This run uses the ASAP7 PDK with modified .lib files. The gates' delay, capacitance and power values were changed, so the results differ from those of the original ASAP7. The other PDK files (.lef, .gds, wire RC) are unchanged.

### config.mk
export PLATFORM = asap7
export DESIGN_NAME = big_inport_rx
export DESIGN_NICKNAME = d
export VERILOG_FILES = /design/src/rtl/big_inport_rx.sv
export SDC_FILE = /design/constraint.sdc
export NUM_CORES = 1
export LEC_CHECK = 0
export BUFFER_PORTS_ARGS = -buffer_cell BUFx2_ASAP7_75t_R
export CAP_MARGIN = 10
export CELL_PAD_IN_SITES_DETAIL_PLACEMENT = 0
export CELL_PAD_IN_SITES_GLOBAL_PLACEMENT = 1
export CORE_UTILIZATION = 52
export CORNER = WC
export CTS_CLUSTER_DIAMETER = 8
export DETAILED_ROUTE_END_ITERATION = 7
export GPL_ROUTABILITY_DRIVEN = 1
export HOLD_SLACK_MARGIN = 3.0
export PLACE_DENSITY = 0.91
export SYNTH_ARGS = -nofsm -noshare
export SYNTH_HDL_FRONTEND = slang
export SYNTH_SLANG_ARGS = --single-unit
export WC_NLDM_LIB_FILES = /design/modified/asap7sc7p5t_AO_RVT_SS_nldm_211120.lib /design/modified/asap7sc7p5t_INVBUF_RVT_SS_nldm_220122.lib /design/modified/asap7sc7p5t_OA_RVT_SS_nldm_211120.lib /design/modified/asap7sc7p5t_SIMPLE_RVT_SS_nldm_211120.lib /design/modified/asap7sc7p5t_SEQ_RVT_SS_nldm_220123.lib
### constraint.sdc
# times in ps, capacitances in fF
create_clock -name i_clk -period 429 [get_ports i_clk]
set_clock_uncertainty 15 [all_clocks]
set_input_delay 21.45 -clock i_clk [delete_from_list [all_inputs] [get_ports i_clk]]
set_output_delay 21.45 -clock i_clk [all_outputs]
set_load 0.5 [all_outputs]
### src/rtl/big_inport_rx.sv
// Wide-value receiver: captures a strobed fabric word and serializes it MSB-first
// as 8-bit bytes for the processor inport bus.
module big_inport_rx #(
  parameter int WIDTH = 26
) (
  input  logic             i_clk,
  input  logic             i_rst,
  input  logic [WIDTH-1:0] i_vb,
  input  logic             i_vb_wr,
  input  logic             i_latch,
  input  logic             i_rd,
  output logic [7:0]       o_data,
  output logic             o_avail,
  output logic             o_overrun,
  output logic             o_busy
);

  // state | meaning
  // IDLE  | no bytes pending, o_data held at 0x00
  // READ  | count bytes remain, o_data shows the current one
  localparam int NBYTES = (WIDTH + 7) / 8;
  localparam int SW     = 8 * NBYTES;
  localparam int CW     = $clog2(NBYTES + 1);

  typedef enum logic {IDLE, READ} state_t;

  state_t           state;
  logic [WIDTH-1:0] holding;
  logic [SW-1:0]    hold_ext;
  logic [SW-1:0]    shift;
  logic [CW-1:0]    count;

  // Zero-extend to whole bytes so the first byte carries the leftover top bits.
  always_comb begin
    hold_ext = '0;
    hold_ext[WIDTH-1:0] = holding;
  end

  // Availability/overrun tracker; a latch in the same cycle as a write masks overrun.
  always_ff @(posedge i_clk or negedge i_rst) begin
    if (!i_rst) begin
      holding   <= '0;
      o_avail   <= 1'b0;
      o_overrun <= 1'b0;
    end else begin
      if (i_vb_wr) holding <= i_vb;
      if (i_vb_wr)      o_avail <= 1'b1;
      else if (i_latch) o_avail <= 1'b0;
      if (i_latch)                   o_overrun <= 1'b0;
      else if (i_vb_wr && o_avail)   o_overrun <= 1'b1;
    end
  end

  always_ff @(posedge i_clk or negedge i_rst) begin
    if (!i_rst) begin
      state  <= IDLE;
      shift  <= '0;
      count  <= '0;
      o_data <= 8'h00;
      o_busy <= 1'b0;
    end else begin
      case (state)
        IDLE: begin
          if (i_latch) begin
            state  <= READ;
            shift  <= hold_ext;
            count  <= CW'(NBYTES);
            o_data <= hold_ext[SW-1 -: 8];
            o_busy <= 1'b1;
          end
        end
        READ: begin
          if (i_latch) begin
            shift  <= hold_ext;
            count  <= CW'(NBYTES);
            o_data <= hold_ext[SW-1 -: 8];
            o_busy <= 1'b1;
          end else if (i_rd) begin
            shift <= shift << 8;
            count <= count - CW'(1);
            if (count == CW'(1)) begin
              state  <= IDLE;
              o_data <= 8'h00;
              o_busy <= 1'b0;
            end else begin
              o_data <= shift[SW-9 -: 8];
            end
          end
        end
      endcase
    end
  end

endmodule

### asap7_excerpts/config.mk
# From asap7/config.mk (excerpt)
# The design's config.mk overrides what is set with ?=.
export DONT_USE_CELLS          = *x1p*_ASAP7* *xp*_ASAP7*
export DONT_USE_CELLS          += SDF* ICG*
export PLACE_DENSITY ?= 0.60
export MIN_ROUTING_LAYER       ?= M2
export MIN_CLK_ROUTING_LAYER   ?= M4
export MAX_ROUTING_LAYER       ?= M7
### asap7_excerpts/tech.lef
# From asap7/lef/asap7_tech_1x_201209.lef (excerpt)
LAYER M2
  TYPE ROUTING ;
  DIRECTION HORIZONTAL ;
  WIDTH 0.018 ;
  PITCH 0.045 0.036 ;
END M2
LAYER M3
  TYPE ROUTING ;
  DIRECTION VERTICAL ;
  PITCH 0.036 ;
  WIDTH 0.018 ;
END M3
LAYER M4
  TYPE ROUTING ;
  DIRECTION HORIZONTAL ;
  PITCH 0.048 ;
  WIDTH 0.024 ;
END M4
LAYER M5
  TYPE ROUTING ;
  DIRECTION VERTICAL ;
  PITCH 0.048 ;
  WIDTH 0.024 ;
END M5
LAYER M6
  TYPE ROUTING ;
  DIRECTION HORIZONTAL ;
  PITCH 0.064 ;
  WIDTH 0.032 ;
END M6
LAYER M7
  TYPE ROUTING ;
  DIRECTION VERTICAL ;
  PITCH 0.064 ;
  WIDTH 0.032 ;
  TYPE ROUTING ;
  DIRECTION VERTICAL ;
END M7
# From asap7/lef/asap7sc7p5t_28_R_1x_220121a.lef (excerpt)
SITE asap7sc7p5t
  CLASS CORE ;
  SIZE 0.054 BY 0.270 ;
END asap7sc7p5t
### asap7_excerpts/setRC.tcl
# From asap7/setRC.tcl (excerpt)
# Resistance in kohm and capacitance in fF, per um of wire. Final timing uses extracted values instead.
set_layer_rc -layer M2 -resistance 4.62311E-02 -capacitance 1.84542E-01
set_layer_rc -layer M3 -resistance 3.63251E-02 -capacitance 1.53955E-01
set_layer_rc -layer M4 -resistance 2.03083E-02 -capacitance 1.89434E-01
set_layer_rc -layer M5 -resistance 1.93005E-02 -capacitance 1.71593E-01
set_layer_rc -layer M6 -resistance 1.18619E-02 -capacitance 1.76146E-01
set_layer_rc -layer M7 -resistance 1.25311E-02 -capacitance 1.47030E-01
set_wire_rc -signal -resistance 3.23151E-02 -capacitance 1.73323E-01
set_wire_rc -clock -resistance 5.13971E-02 -capacitance 1.44549E-01
### asap7_excerpts/modified/cells.lib
/* Modified .lib (not the original ASAP7 values) */
/* An excerpt, not the whole library; the values are the modified ones that the flow read. It holds,
   for a selection of cell families, the type with the most instances after synthesis. It also
   covers part of the worst setup path after layout. Delay tables are given for some arcs of that
   path, cut to the rows and columns near its slews and loads. Further tables are examples, with
   their first few index points only. Units and nominal conditions, the same in each file, are given
   once. Everything else is left out. */
/* /design/modified/asap7sc7p5t_AO_RVT_SS_nldm_211120.lib (modified) */
library (asap7sc7p5t_AO_RVT_SS_nldm_211120) {
  delay_model : table_lookup;
  capacitive_load_unit (1,ff);
  leakage_power_unit : "1pW";
  time_unit : "1ps";
  voltage_unit : "1V";
  input_threshold_pct_fall : 50;
  input_threshold_pct_rise : 50;
  nom_voltage : 0.63;
  output_threshold_pct_fall : 50;
  output_threshold_pct_rise : 50;
  slew_lower_threshold_pct_fall : 10;
  slew_lower_threshold_pct_rise : 10;
  slew_upper_threshold_pct_fall : 90;
  slew_upper_threshold_pct_rise : 90;
  lu_table_template (delay_template_7x7_x1) {
    variable_1 : input_net_transition;
    variable_2 : total_output_net_capacitance;
  }
  power_lut_template (power_template_7x7_x1) {
    variable_1 : input_transition_time;
    variable_2 : total_output_net_capacitance;
  }
  cell (AO21x1_ASAP7_75t_R) {
    area : 0.08748;
    leakage_power () {
      value : 3095.41;
    }
    pin (Y) {
      direction : output;
      function : "(A1 * A2) + (B)";
      timing () {
        related_pin : "A1";
        timing_sense : positive_unate;
        timing_type : combinational;
        cell_rise (delay_template_7x7_x1) {
          index_1 ("5, 10, 20");
          index_2 ("0.72, 1.44");
          values ( \
            "15.2088, 18.4452", \
            "15.9871, 19.2254", \
            "17.4924, 20.7096" \
          );
        }
      }
      internal_power () {
        related_pin : "B";
        when : "(!A1 * !A2)";
        rise_power (power_template_7x7_x1) {
          index_1 ("5, 10");
          index_2 ("0.72, 1.44");
          values ( \
            "0.0718336, 0.0741901", \
            "0.0697529, 0.0722005" \
          );
        }
      }
    }
    pin (A1) {
      direction : input;
      capacitance : 0.452765;
    }
    pin (A2) {
      direction : input;
      capacitance : 0.464862;
    }
    pin (B) {
      direction : input;
      capacitance : 0.465644;
    }
  }
}
/* /design/modified/asap7sc7p5t_INVBUF_RVT_SS_nldm_220122.lib (modified) */
library (asap7sc7p5t_INVBUF_RVT_SS_nldm_211120) {
  lu_table_template (delay_template_7x7_x1) {
    variable_1 : input_net_transition;
    variable_2 : total_output_net_capacitance;
  }
  cell (BUFx6f_ASAP7_75t_R) {
    area : 0.1458;
    leakage_power () {
      value : 12616.7;
    }
    pin (Y) {
      direction : output;
      function : "A";
      timing () {
        related_pin : "A";
        timing_sense : positive_unate;
        timing_type : combinational;
        cell_rise (delay_template_7x7_x1) {
          index_1 ("5, 10");
          index_2 ("2.88, 5.76, 11.52");
          values ( \
            "19.5068, 23.1052, 29.4897", \
            "21.3136, 24.9733, 31.3045" \
          );
        }
      }
    }
    pin (A) {
      direction : input;
      capacitance : 0.861815;
    }
  }
  cell (INVx1_ASAP7_75t_R) {
    area : 0.04374;
    leakage_power () {
      value : 1117.31;
    }
    pin (Y) {
      direction : output;
      function : "!A";
    }
    pin (A) {
      direction : input;
      capacitance : 0.636643;
    }
  }
  cell (INVx3_ASAP7_75t_R) {
    area : 0.0729;
    pin (Y) {
      direction : output;
      function : "!A";
      timing () {
        related_pin : "A";
        timing_sense : negative_unate;
        timing_type : combinational;
        cell_rise (delay_template_7x7_x1) {
          index_1 ("20, 40, 80, 160");
          index_2 ("5.76, 11.52, 23.04, 46.08");
          values ( \
            "21.066, 32.6325, 55.5222, 101.22", \
            "27.9625, 39.7035, 62.5192, 108.29", \
            "37.6942, 53.0005, 76.5914, 121.593", \
            "50.4302, 71.8858, 103.104, 149.217" \
          );
        }
      }
    }
    pin (A) {
      direction : input;
      capacitance : 1.80639;
    }
  }
}
/* /design/modified/asap7sc7p5t_OA_RVT_SS_nldm_211120.lib (modified) */
library (asap7sc7p5t_OA_RVT_SS_nldm_211120) {
  lu_table_template (delay_template_7x7_x1) {
    variable_1 : input_net_transition;
    variable_2 : total_output_net_capacitance;
  }
  cell (OAI22x1_ASAP7_75t_R) {
    area : 0.1458;
    leakage_power () {
      value : 4986.9;
    }
    pin (Y) {
      direction : output;
      function : "(!A1 * !A2) + (!B1 * !B2)";
      timing () {
        related_pin : "A1";
        timing_sense : negative_unate;
        timing_type : combinational;
        cell_rise (delay_template_7x7_x1) {
          index_1 ("5, 10");
          index_2 ("0.72, 1.44, 2.88");
          values ( \
            "12.2957, 16.1008, 23.5533", \
            "13.2485, 17.0949, 24.6028" \
          );
        }
      }
    }
    pin (A1) {
      direction : input;
      capacitance : 0.946918;
    }
    pin (A2) {
      direction : input;
      capacitance : 1.0798;
    }
    pin (B1) {
      direction : input;
      capacitance : 0.864167;
    }
    pin (B2) {
      direction : input;
      capacitance : 0.996931;
    }
  }
}
/* /design/modified/asap7sc7p5t_SIMPLE_RVT_SS_nldm_211120.lib (modified) */
library (asap7sc7p5t_SIMPLE_RVT_SS_nldm_211120) {
  lu_table_template (delay_template_7x7_x1) {
    variable_1 : input_net_transition;
    variable_2 : total_output_net_capacitance;
  }
  power_lut_template (power_template_7x7_x1) {
    variable_1 : input_transition_time;
    variable_2 : total_output_net_capacitance;
  }
  cell (AND2x2_ASAP7_75t_R) {
    area : 0.08748;
    leakage_power () {
      value : 2732.74;
    }
    pin (Y) {
      direction : output;
      function : "(A * B)";
      timing () {
        related_pin : "A";
        timing_sense : positive_unate;
        timing_type : combinational;
        cell_rise (delay_template_7x7_x1) {
          index_1 ("5, 10");
          index_2 ("1.44, 2.88");
          values ( \
            "33.7146, 40.4748", \
            "35.4136, 42.1704" \
          );
        }
      }
    }
    pin (A) {
      direction : input;
      capacitance : 0.434071;
    }
    pin (B) {
      direction : input;
      capacitance : 0.475676;
    }
  }
  cell (NAND2x1_ASAP7_75t_R) {
    area : 0.08748;
    leakage_power () {
      value : 2009.2;
    }
    pin (Y) {
      direction : output;
      function : "(!A) + (!B)";
    }
    pin (A) {
      direction : input;
      capacitance : 0.712172;
    }
    pin (B) {
      direction : input;
      capacitance : 0.711822;
    }
  }
  cell (NAND2x2_ASAP7_75t_R) {
    area : 0.1458;
    pin (Y) {
      direction : output;
      function : "(!A) + (!B)";
      timing () {
        related_pin : "A";
        timing_sense : negative_unate;
        timing_type : combinational;
        cell_rise (delay_template_7x7_x1) {
          index_1 ("20, 40");
          index_2 ("1.44, 2.88, 5.76");
          values ( \
            "16.7305, 20.703, 28.4999", \
            "22.3359, 26.9164, 34.8901" \
          );
        }
        cell_fall (delay_template_7x7_x1) {
          index_1 ("40, 80");
          index_2 ("2.88, 5.76, 11.52");
          values ( \
            "18.485, 24.5246, 35.1882", \
            "23.6056, 31.0893, 43.5039" \
          );
        }
      }
    }
    pin (A) {
      direction : input;
      capacitance : 1.37924;
    }
    pin (B) {
      direction : input;
      capacitance : 1.47143;
    }
  }
  cell (NOR2x1_ASAP7_75t_R) {
    area : 0.08748;
    leakage_power () {
      value : 1771.81;
    }
    pin (Y) {
      direction : output;
      function : "(!A * !B)";
      timing () {
        related_pin : "A";
        timing_sense : negative_unate;
        timing_type : combinational;
        cell_rise (delay_template_7x7_x1) {
          index_1 ("5, 10, 20");
          index_2 ("0.72, 1.44");
          values ( \
            "14.7814, 19.7105", \
            "16.5114, 21.4771", \
            "19.5063, 24.5091" \
          );
        }
      }
      internal_power () {
        related_pin : "B";
        rise_power (power_template_7x7_x1) {
          index_1 ("5, 10, 20");
          index_2 ("0.72, 1.44");
          values ( \
            "0.205922, 0.208919", \
            "0.200401, 0.203996", \
            "0.195947, 0.198872" \
          );
        }
      }
    }
    pin (A) {
      direction : input;
      capacitance : 0.968411;
    }
    pin (B) {
      direction : input;
      capacitance : 0.984324;
    }
  }
  cell (OR4x1_ASAP7_75t_R) {
    area : 0.10206;
    leakage_power () {
      value : 2375.78;
    }
    pin (Y) {
      direction : output;
      function : "(A) + (B) + (C) + (D)";
      timing () {
        related_pin : "D";
        timing_sense : positive_unate;
        timing_type : combinational;
        cell_fall (delay_template_7x7_x1) {
          index_1 ("40, 80");
          index_2 ("0.72, 1.44, 2.88");
          values ( \
            "61.005, 67.1406, 76.9252", \
            "66.3227, 72.5364, 82.3567" \
          );
        }
      }
    }
    pin (A) {
      direction : input;
      capacitance : 0.44319;
    }
    pin (B) {
      direction : input;
      capacitance : 0.407904;
    }
    pin (C) {
      direction : input;
      capacitance : 0.404682;
    }
    pin (D) {
      direction : input;
      capacitance : 0.419957;
    }
  }
  cell (TIEHIx1_ASAP7_75t_R) {
    area : 0.04374;
    leakage_power () {
      value : 2.23447;
    }
    pin (H) {
      direction : output;
      function : "1";
    }
  }
  cell (XOR2x1_ASAP7_75t_R) {
    area : 0.17496;
    leakage_power () {
      value : 5194.63;
    }
    pin (Y) {
      direction : output;
      function : "(A * !B) + (!A * B)";
      timing () {
        related_pin : "A";
        timing_sense : positive_unate;
        timing_type : combinational;
        when : "!B";
        cell_rise (delay_template_7x7_x1) {
          index_1 ("5, 10");
          index_2 ("0.72, 1.44");
          values ( \
            "20.8086, 25.0255", \
            "22.3164, 26.5315" \
          );
        }
      }
    }
    pin (A) {
      direction : input;
      capacitance : 1.23867;
    }
    pin (B) {
      direction : input;
      capacitance : 1.24544;
    }
  }
}
/* /design/modified/asap7sc7p5t_SEQ_RVT_SS_nldm_220123.lib (modified) */
library (asap7sc7p5t_SEQ_RVT_SS_nldm_220123) {
  lu_table_template (delay_template_7x7) {
    variable_1 : input_net_transition;
    variable_2 : total_output_net_capacitance;
  }
  power_lut_template (passive_power_template_7x1) {
    variable_1 : input_transition_time;
  }
  cell (DFFASRHQNx1_ASAP7_75t_R) {
    area : 0.37908;
    leakage_power () {
      value : 6647.29;
    }
    pin (QN) {
      direction : output;
      function : "IQN";
      timing () {
        related_pin : "CLK";
        timing_sense : non_unate;
        timing_type : rising_edge;
        cell_fall (delay_template_7x7) {
          index_1 ("20, 40, 80");
          index_2 ("1.44, 2.88");
          values ( \
            "77.1361, 88.6407", \
            "82.7285, 94.2411", \
            "91.6807, 103.194" \
          );
        }
      }
    }
    pin (CLK) {
      direction : input;
      capacitance : 0.425302;
      internal_power () {
        when : "(!D * !RESETN * !SETN * !QN)";
        rise_power (passive_power_template_7x1) {
          index_1 ("5, 10, 20");
          values ( \
            "0.280194, 0.278119, 0.274832" \
          );
        }
      }
    }
    pin (D) {
      direction : input;
      capacitance : 0.517255;
    }
    pin (RESETN) {
      direction : input;
      capacitance : 0.689944;
    }
    pin (SETN) {
      direction : input;
      capacitance : 1.00588;
    }
    ff (IQN,IQNN) {
      clear : "!SETN";
      clocked_on : "CLK";
      next_state : "!D";
      preset : "!RESETN";
    }
  }
}
(results with the modified .lib)
* Word-level counts from Yosys, hierarchy flattened
Cells that the tools add are included.
W data, S select, Z words.
** Storage, ports and cells
- Register bits :: 65
- Output and inout port bits :: 11
- Logic and storage cells :: 46
** Operators by class
- $add $sub $neg :: 1
- Equality and inequality tests :: 4
- Mux-type cells :: 27
- Bitwise gates (word level) :: 1
- Reductions and logical operators :: 5
** Operators by type and width (count)
- $mux W24 :: 3
- $pmux W24 S2 :: 1
- $mux W8 :: 4
- $pmux W8 S2 :: 1
- $mux W1 :: 12
- $mux W3 :: 3
- $pmux W3 S2 :: 1
- $pmux W1 S2 :: 2
- $reduce_bool A2 Y1 :: 2
- $eq A3 B1 Y1 const B :: 1
- $ne A3 B2 Y1 const B :: 1
- $ne A3 B3 Y1 const B :: 1
- $reduce_and A3 Y1 :: 1
- $sub A3 B1 Y3 const B :: 1
- $ne A2 B2 Y1 const B :: 1
- $reduce_and A2 Y1 :: 1
- $logic_and A1 B1 Y1 :: 1
- $not A1 Y1 :: 1

* Longest topological paths before layout
- Depth in word-level cells :: 5
- Gate-level depth with buffers :: 6
- Gate-level depth less buffers :: 4

* Worst setup path before layout
OpenSTA, ideal clock, no wires.
- Path type :: reg-to-reg
- Start :: register state
- End :: register o_data[0]
- Arrival time :: 221.0 ps
- Required time :: 385.9 ps
- Setup slack :: 164.9 ps
- Stages on the path, launching flop included :: 6
- Path through :: DFFASRHQNx1 > INVx3 > BUFx12f > NAND2x2 > OR4x1 > NAND2x2
** On the way
- Word-level cells in the longest chain between the ends :: 3
- Elaborated cells on any way between the ends :: 5
- Classes of those cells :: 2 x eq/ne; 1 x mux; 1 x bitwise; 1 x reduce/logical
** RTL lines
- start: declaration :: RTL line 27 : state_t state;
- start signal: assignment :: RTL line 56 : state <= IDLE;
- start signal: assignment :: RTL line 65 : state <= READ;
- start signal: assignment :: RTL line 82 : state <= IDLE;
- $not A1 Y1
- $ne A2 B2 Y1 (no line)
- $reduce_and A2 Y1 (no line)
- end signal: assignment :: RTL line 68 : o_data <= hold_ext[SW-1 -: 8];
- end signal: assignment :: RTL line 76 : o_data <= hold_ext[SW-1 -: 8];
- end signal: assignment :: RTL line 86 : o_data <= shift[SW-9 -: 8];
- end: declaration :: RTL line 12 : output logic [7:0] o_data,
Several ways; a longest one is shown, not always the timed one.
A chain may end at the register's enable or synchronous reset.

* Final worst setup path
- Start :: register state
- End :: register o_data[1]
The elaborated chain is that of the path after synthesis.

* Use of the excerpt's cells after synthesis
** Instances and area
- DFFASRHQNx1 :: count 65, area of all instances 24.640 um2
- AO21x1 :: count 46, area of all instances 4.024 um2
- NOR2x1 :: count 26, area of all instances 2.274 um2
- AND2x2 :: count 19, area of all instances 1.662 um2
- INVx1 :: count 12, area of all instances 0.525 um2
- NAND2x1 :: count 9, area of all instances 0.787 um2
- BUFx6f :: count 8, area of all instances 1.166 um2
- OAI22x1 :: count 8, area of all instances 1.166 um2
- NAND2x2 :: count 3, area of all instances 0.437 um2
- OR4x1 :: count 2, area of all instances 0.204 um2
- XOR2x1 :: count 1, area of all instances 0.175 um2
- INVx3 :: count 1, area of all instances 0.073 um2
- TIEHIx1 :: count 1, area of all instances 0.044 um2
- types not in the excerpt (14) :: count 65, area of all instances 6.969 um2
- total :: count 266, area of all instances 44.148 um2

* Slew, load and delay along the final worst setup path
Loads are pin plus wire capacitance. Wire resistance can move a delay away from a plain table lookup.
** Start of the path
- Path type :: reg-to-reg
- Clock arrival at the launching flip-flop :: 82.4 ps
** Arcs
- DFFASRHQNx1 :: arc CLK to QN, edges rise to fall, input wire delay 0.0 ps, input transition 41.9 ps, fanout 2, load capacitance 2.42 fF, cell delay 90.9 ps
- INVx3 :: arc A to Y, edges fall to rise, input wire delay 0.2 ps, input transition 45.3 ps, fanout 21, load capacitance 14.86 fF, cell delay 47.2 ps
- NAND2x2 :: arc A to Y, edges rise to fall, input wire delay 0.9 ps, input transition 75.6 ps, fanout 19, load capacitance 11.39 fF, cell delay 41.7 ps
- OR4x1 :: arc D to Y, edges fall to fall, input wire delay 1.1 ps, input transition 66.5 ps, fanout 1, load capacitance 1.60 fF, cell delay 71.7 ps
- NAND2x2 :: arc A to Y, edges fall to rise, input wire delay 0.2 ps, input transition 32.0 ps, fanout 1, load capacitance 0.61 fF, cell delay 17.6 ps
** End of the path
- Arrival time :: 353.9 ps
- Required time :: 478.9 ps
- Setup slack :: 125.0 ps

(results with the modified .lib)
==> impl_metrics.env <==
export IMPL_wl_m2_um=275
export IMPL_worstReg2RegStart="state"
export IMPL_cts_buffers=9
export IMPL_postRouteWirelength_um=794
export IMPL_grt_pass1_wl_mm=1.324
export IMPL_arrival_ps=354
export IMPL_io_pins=42
export IMPL_cts_root_buf="BUFx2"
export IMPL_dr_wl_m3_um=416
export IMPL_stdcell_count=532
export IMPL_syn_avg_cell_area_um2=0.1660
export IMPL_overflow=0
export IMPL_finalMaxSlewViolations=0
export IMPL_crit_fanout=21
export IMPL_clk_latency_ps=85
export IMPL_drt_initial_drc_count=87
export IMPL_diodes=0
export IMPL_cpMostUsedCell="NAND2x2"
export IMPL_die_h_um=11.21
export IMPL_path_buf_inv=1
export IMPL_fill_cells=408
export IMPL_syn_instance_count=266
export IMPL_critical_path_endpoint_type="register"
export IMPL_hold_viol=0
export IMPL_wire_per_inst_um=1.492
export IMPL_irDropWorstVdd_mv=2.087
export IMPL_final_common_cell="BUFx2"
export IMPL_via_count=3097
export IMPL_dr_wl_m4_um=75
export IMPL_cts_resized=0
export IMPL_core_area_um2=81.79
export IMPL_synth_seq_cells=65
export IMPL_cts_tree="done"
export IMPL_status="finished clean"
export IMPL_cts_clk_slew_worst_paths_ps=46
export IMPL_synth_area_um2=44.15
export IMPL_dp_hpwl_um=475.7
export IMPL_synth_area_leader_cell="DFFASRHQNx1"
export IMPL_setup_viol=0
export IMPL_layout_common_cells="BUFx2, DFFASRHQNx1, TIEHIx1"
export IMPL_slowest_stage="DFFASRHQNx1"
export IMPL_grt_pass1_vias=2936
export IMPL_cp_top_family="simple AND/OR/NAND/NOR gates"
export IMPL_fin_crit_sh=0.7086
export IMPL_synth_seq_area_share=0.5581
export IMPL_final_nets=492
export IMPL_gr_usage_all_layers=0.08347
export IMPL_drc=0
export IMPL_maxCapViolCount=0
export IMPL_synth_top_area_share=0.5581
export IMPL_die_w_um=11.21
export IMPL_syn2layout_area_growth_pct=32.99
export IMPL_power_density_nw_per_um2=5783
export IMPL_port_buffers=41
export IMPL_crit_chain="INVx3 -> NAND2x2 -> OR4x1 -> NAND2x2"
export IMPL_crit_required_ps=479
export IMPL_finalPower_mw=0.3395
export IMPL_vias_per_cell=5.821
export IMPL_synthTopCellsByArea="DFFASRHQNx1, AO21x1, NOR2x1, AOI21x1, AND2x2"
export IMPL_slew_headroom=0.3641
export IMPL_critPathMaxStageDelay_ps=91
export IMPL_crit_type="reg -> reg"
export IMPL_dp_cells=417
export IMPL_fmax_mhz=3290
export IMPL_ys_warn_count=1
export IMPL_period_minus_slack_ps=304.0
export IMPL_grt_start_max_net_pins=64
export IMPL_postRouteAntennaNets=0
export IMPL_cp_start_kind="register"
export IMPL_hp_class="in -> reg"
export IMPL_fin_util=0.7178
export IMPL_start_util=0.5397
export IMPL_htreeDepth=3
export IMPL_setup_tns_ps=0
export IMPL_gp_congestion=0.5574
export IMPL_pre_cts_ws_ps=127.5
export IMPL_min_from="i_vb[18]"
export IMPL_fin_ws_ps=125.0
export IMPL_synth_cell_type_count=27
export IMPL_die_area_um2=125.8
export IMPL_post_cts_repair_setup_buffers=0
export IMPL_worst_slew_pin_slew_ps=203.5
export IMPL_clockBufferDepth=2
export IMPL_p_leak_nw=967.3
export IMPL_startpoint="state"
export IMPL_first_pass_iters=4
export IMPL_drive_gt1_frac=0.4249
export IMPL_cts_sinks=65
export IMPL_hold_buffers=85
export IMPL_rsz0062_at_grt="no"
export IMPL_num_rows=33
[logic make-up (layout without fill, tap and decap cells)]
group	count (synthesis)	after routing	share of synthesized area
AOI/OAI and AO/OA	81	81	0.1896
buffers and inverters	38	174	0.07827
xor gates and xnor gates	2	2	0.007596
and+or+nand+nor	79	79	0.1655
other	1	65	0.0009908
DFF	65	65	0.5581
[state kept, by name (all words and copies together) (netlist names)]
signal	cells
holding	26
count	3
shift	24
state	1
o_data	8
o_avail	1
o_overrun	1
o_busy	1
[cell usage after synthesis]
cell type     n
INVx3         1
AND4x1        1
NAND2x1       9
XNOR2x2       1
OAI22x1       8
BUFx3         6
XOR2x1        1
INVx2         1
BUFx12f       2
DFFASRHQNx1  65
OA211x2       6
BUFx6f        8
NOR2x1       26
OA21x2        1
AND3x4        1
AND3x1       17
BUFx2         8
OA22x2        2
TIEHIx1       1
AND2x4        1
AO21x1       46
AND2x2       19
INVx1        12
NAND2x2       3
AOI21x1      17
OR4x1         2
AO21x2        1
[power breakdown]
| group | total [mW] | switching, mW | internal (mW) |
|---|---|---|---|
| Clock | 0.0987 | 0.0457 | 0.0529 |
| Combinational | 0.0625 | 0.0284 | 0.0335 |
| Sequential | 0.178 | 0.00970 | 0.168 |
| Total | 0.340 | 0.0838 | 0.255 |
[metrics by stage]
step | cell area [µm²] | hold slack, ps
final | 58.71 | 8.185
after detailed placement | 49.67 | 31.49
after global placement | 49.67 | 31.21
after CTS | 57.69 | 3.758
after global routing | 58.71 | 3.027
after floorplan | 46.95 | -16.43
[layer usage]
metal | part of all wire | track usage
M5 | 0.034 | 0.02916
M7 | 0 | 0
M4 | 0.094 | 0.03131
M3 | 0.52 | 0.1693
M2 | 0.35 | 0.1808
M6 | 0 | 0
[worst min-delay path, delay by kind of cell]
family | cells | cell delay [ps]
compound gates | 1 | 17
buf+inv | 4 | 94
[path summary, 6_finish.rpt]
check	endpoint	cells after the start	slack (ps)
setup / recovery	o_data[1]	4	125
min in group asynchronous	o_data[3]	5	19
hold reg to reg	shift[7]	1	47
setup reg to reg	o_data[1]	4	125
hold / removal	holding[18]	5	8
max in group asynchronous	o_busy	6	291
[final cells by class]
cell class / count / area (µm²) / area share
clock buffer: 15 / 1.764 / 0.03005
timing repair buffer: 144 / 10.80 / 0.1840
sequential: 65 / 24.64 / 0.4197
multi-input combinational: 162 / 16.01 / 0.2727
tie: 65 / 2.843 / 0.04842
tap: 66 / 1.925 / 0.03278
inverter: 14 / 0.6707 / 0.01142
clock inverter: 1 / 0.05832 / 0.0009933
No activity file was read; power rests on OpenSTA's default activity.
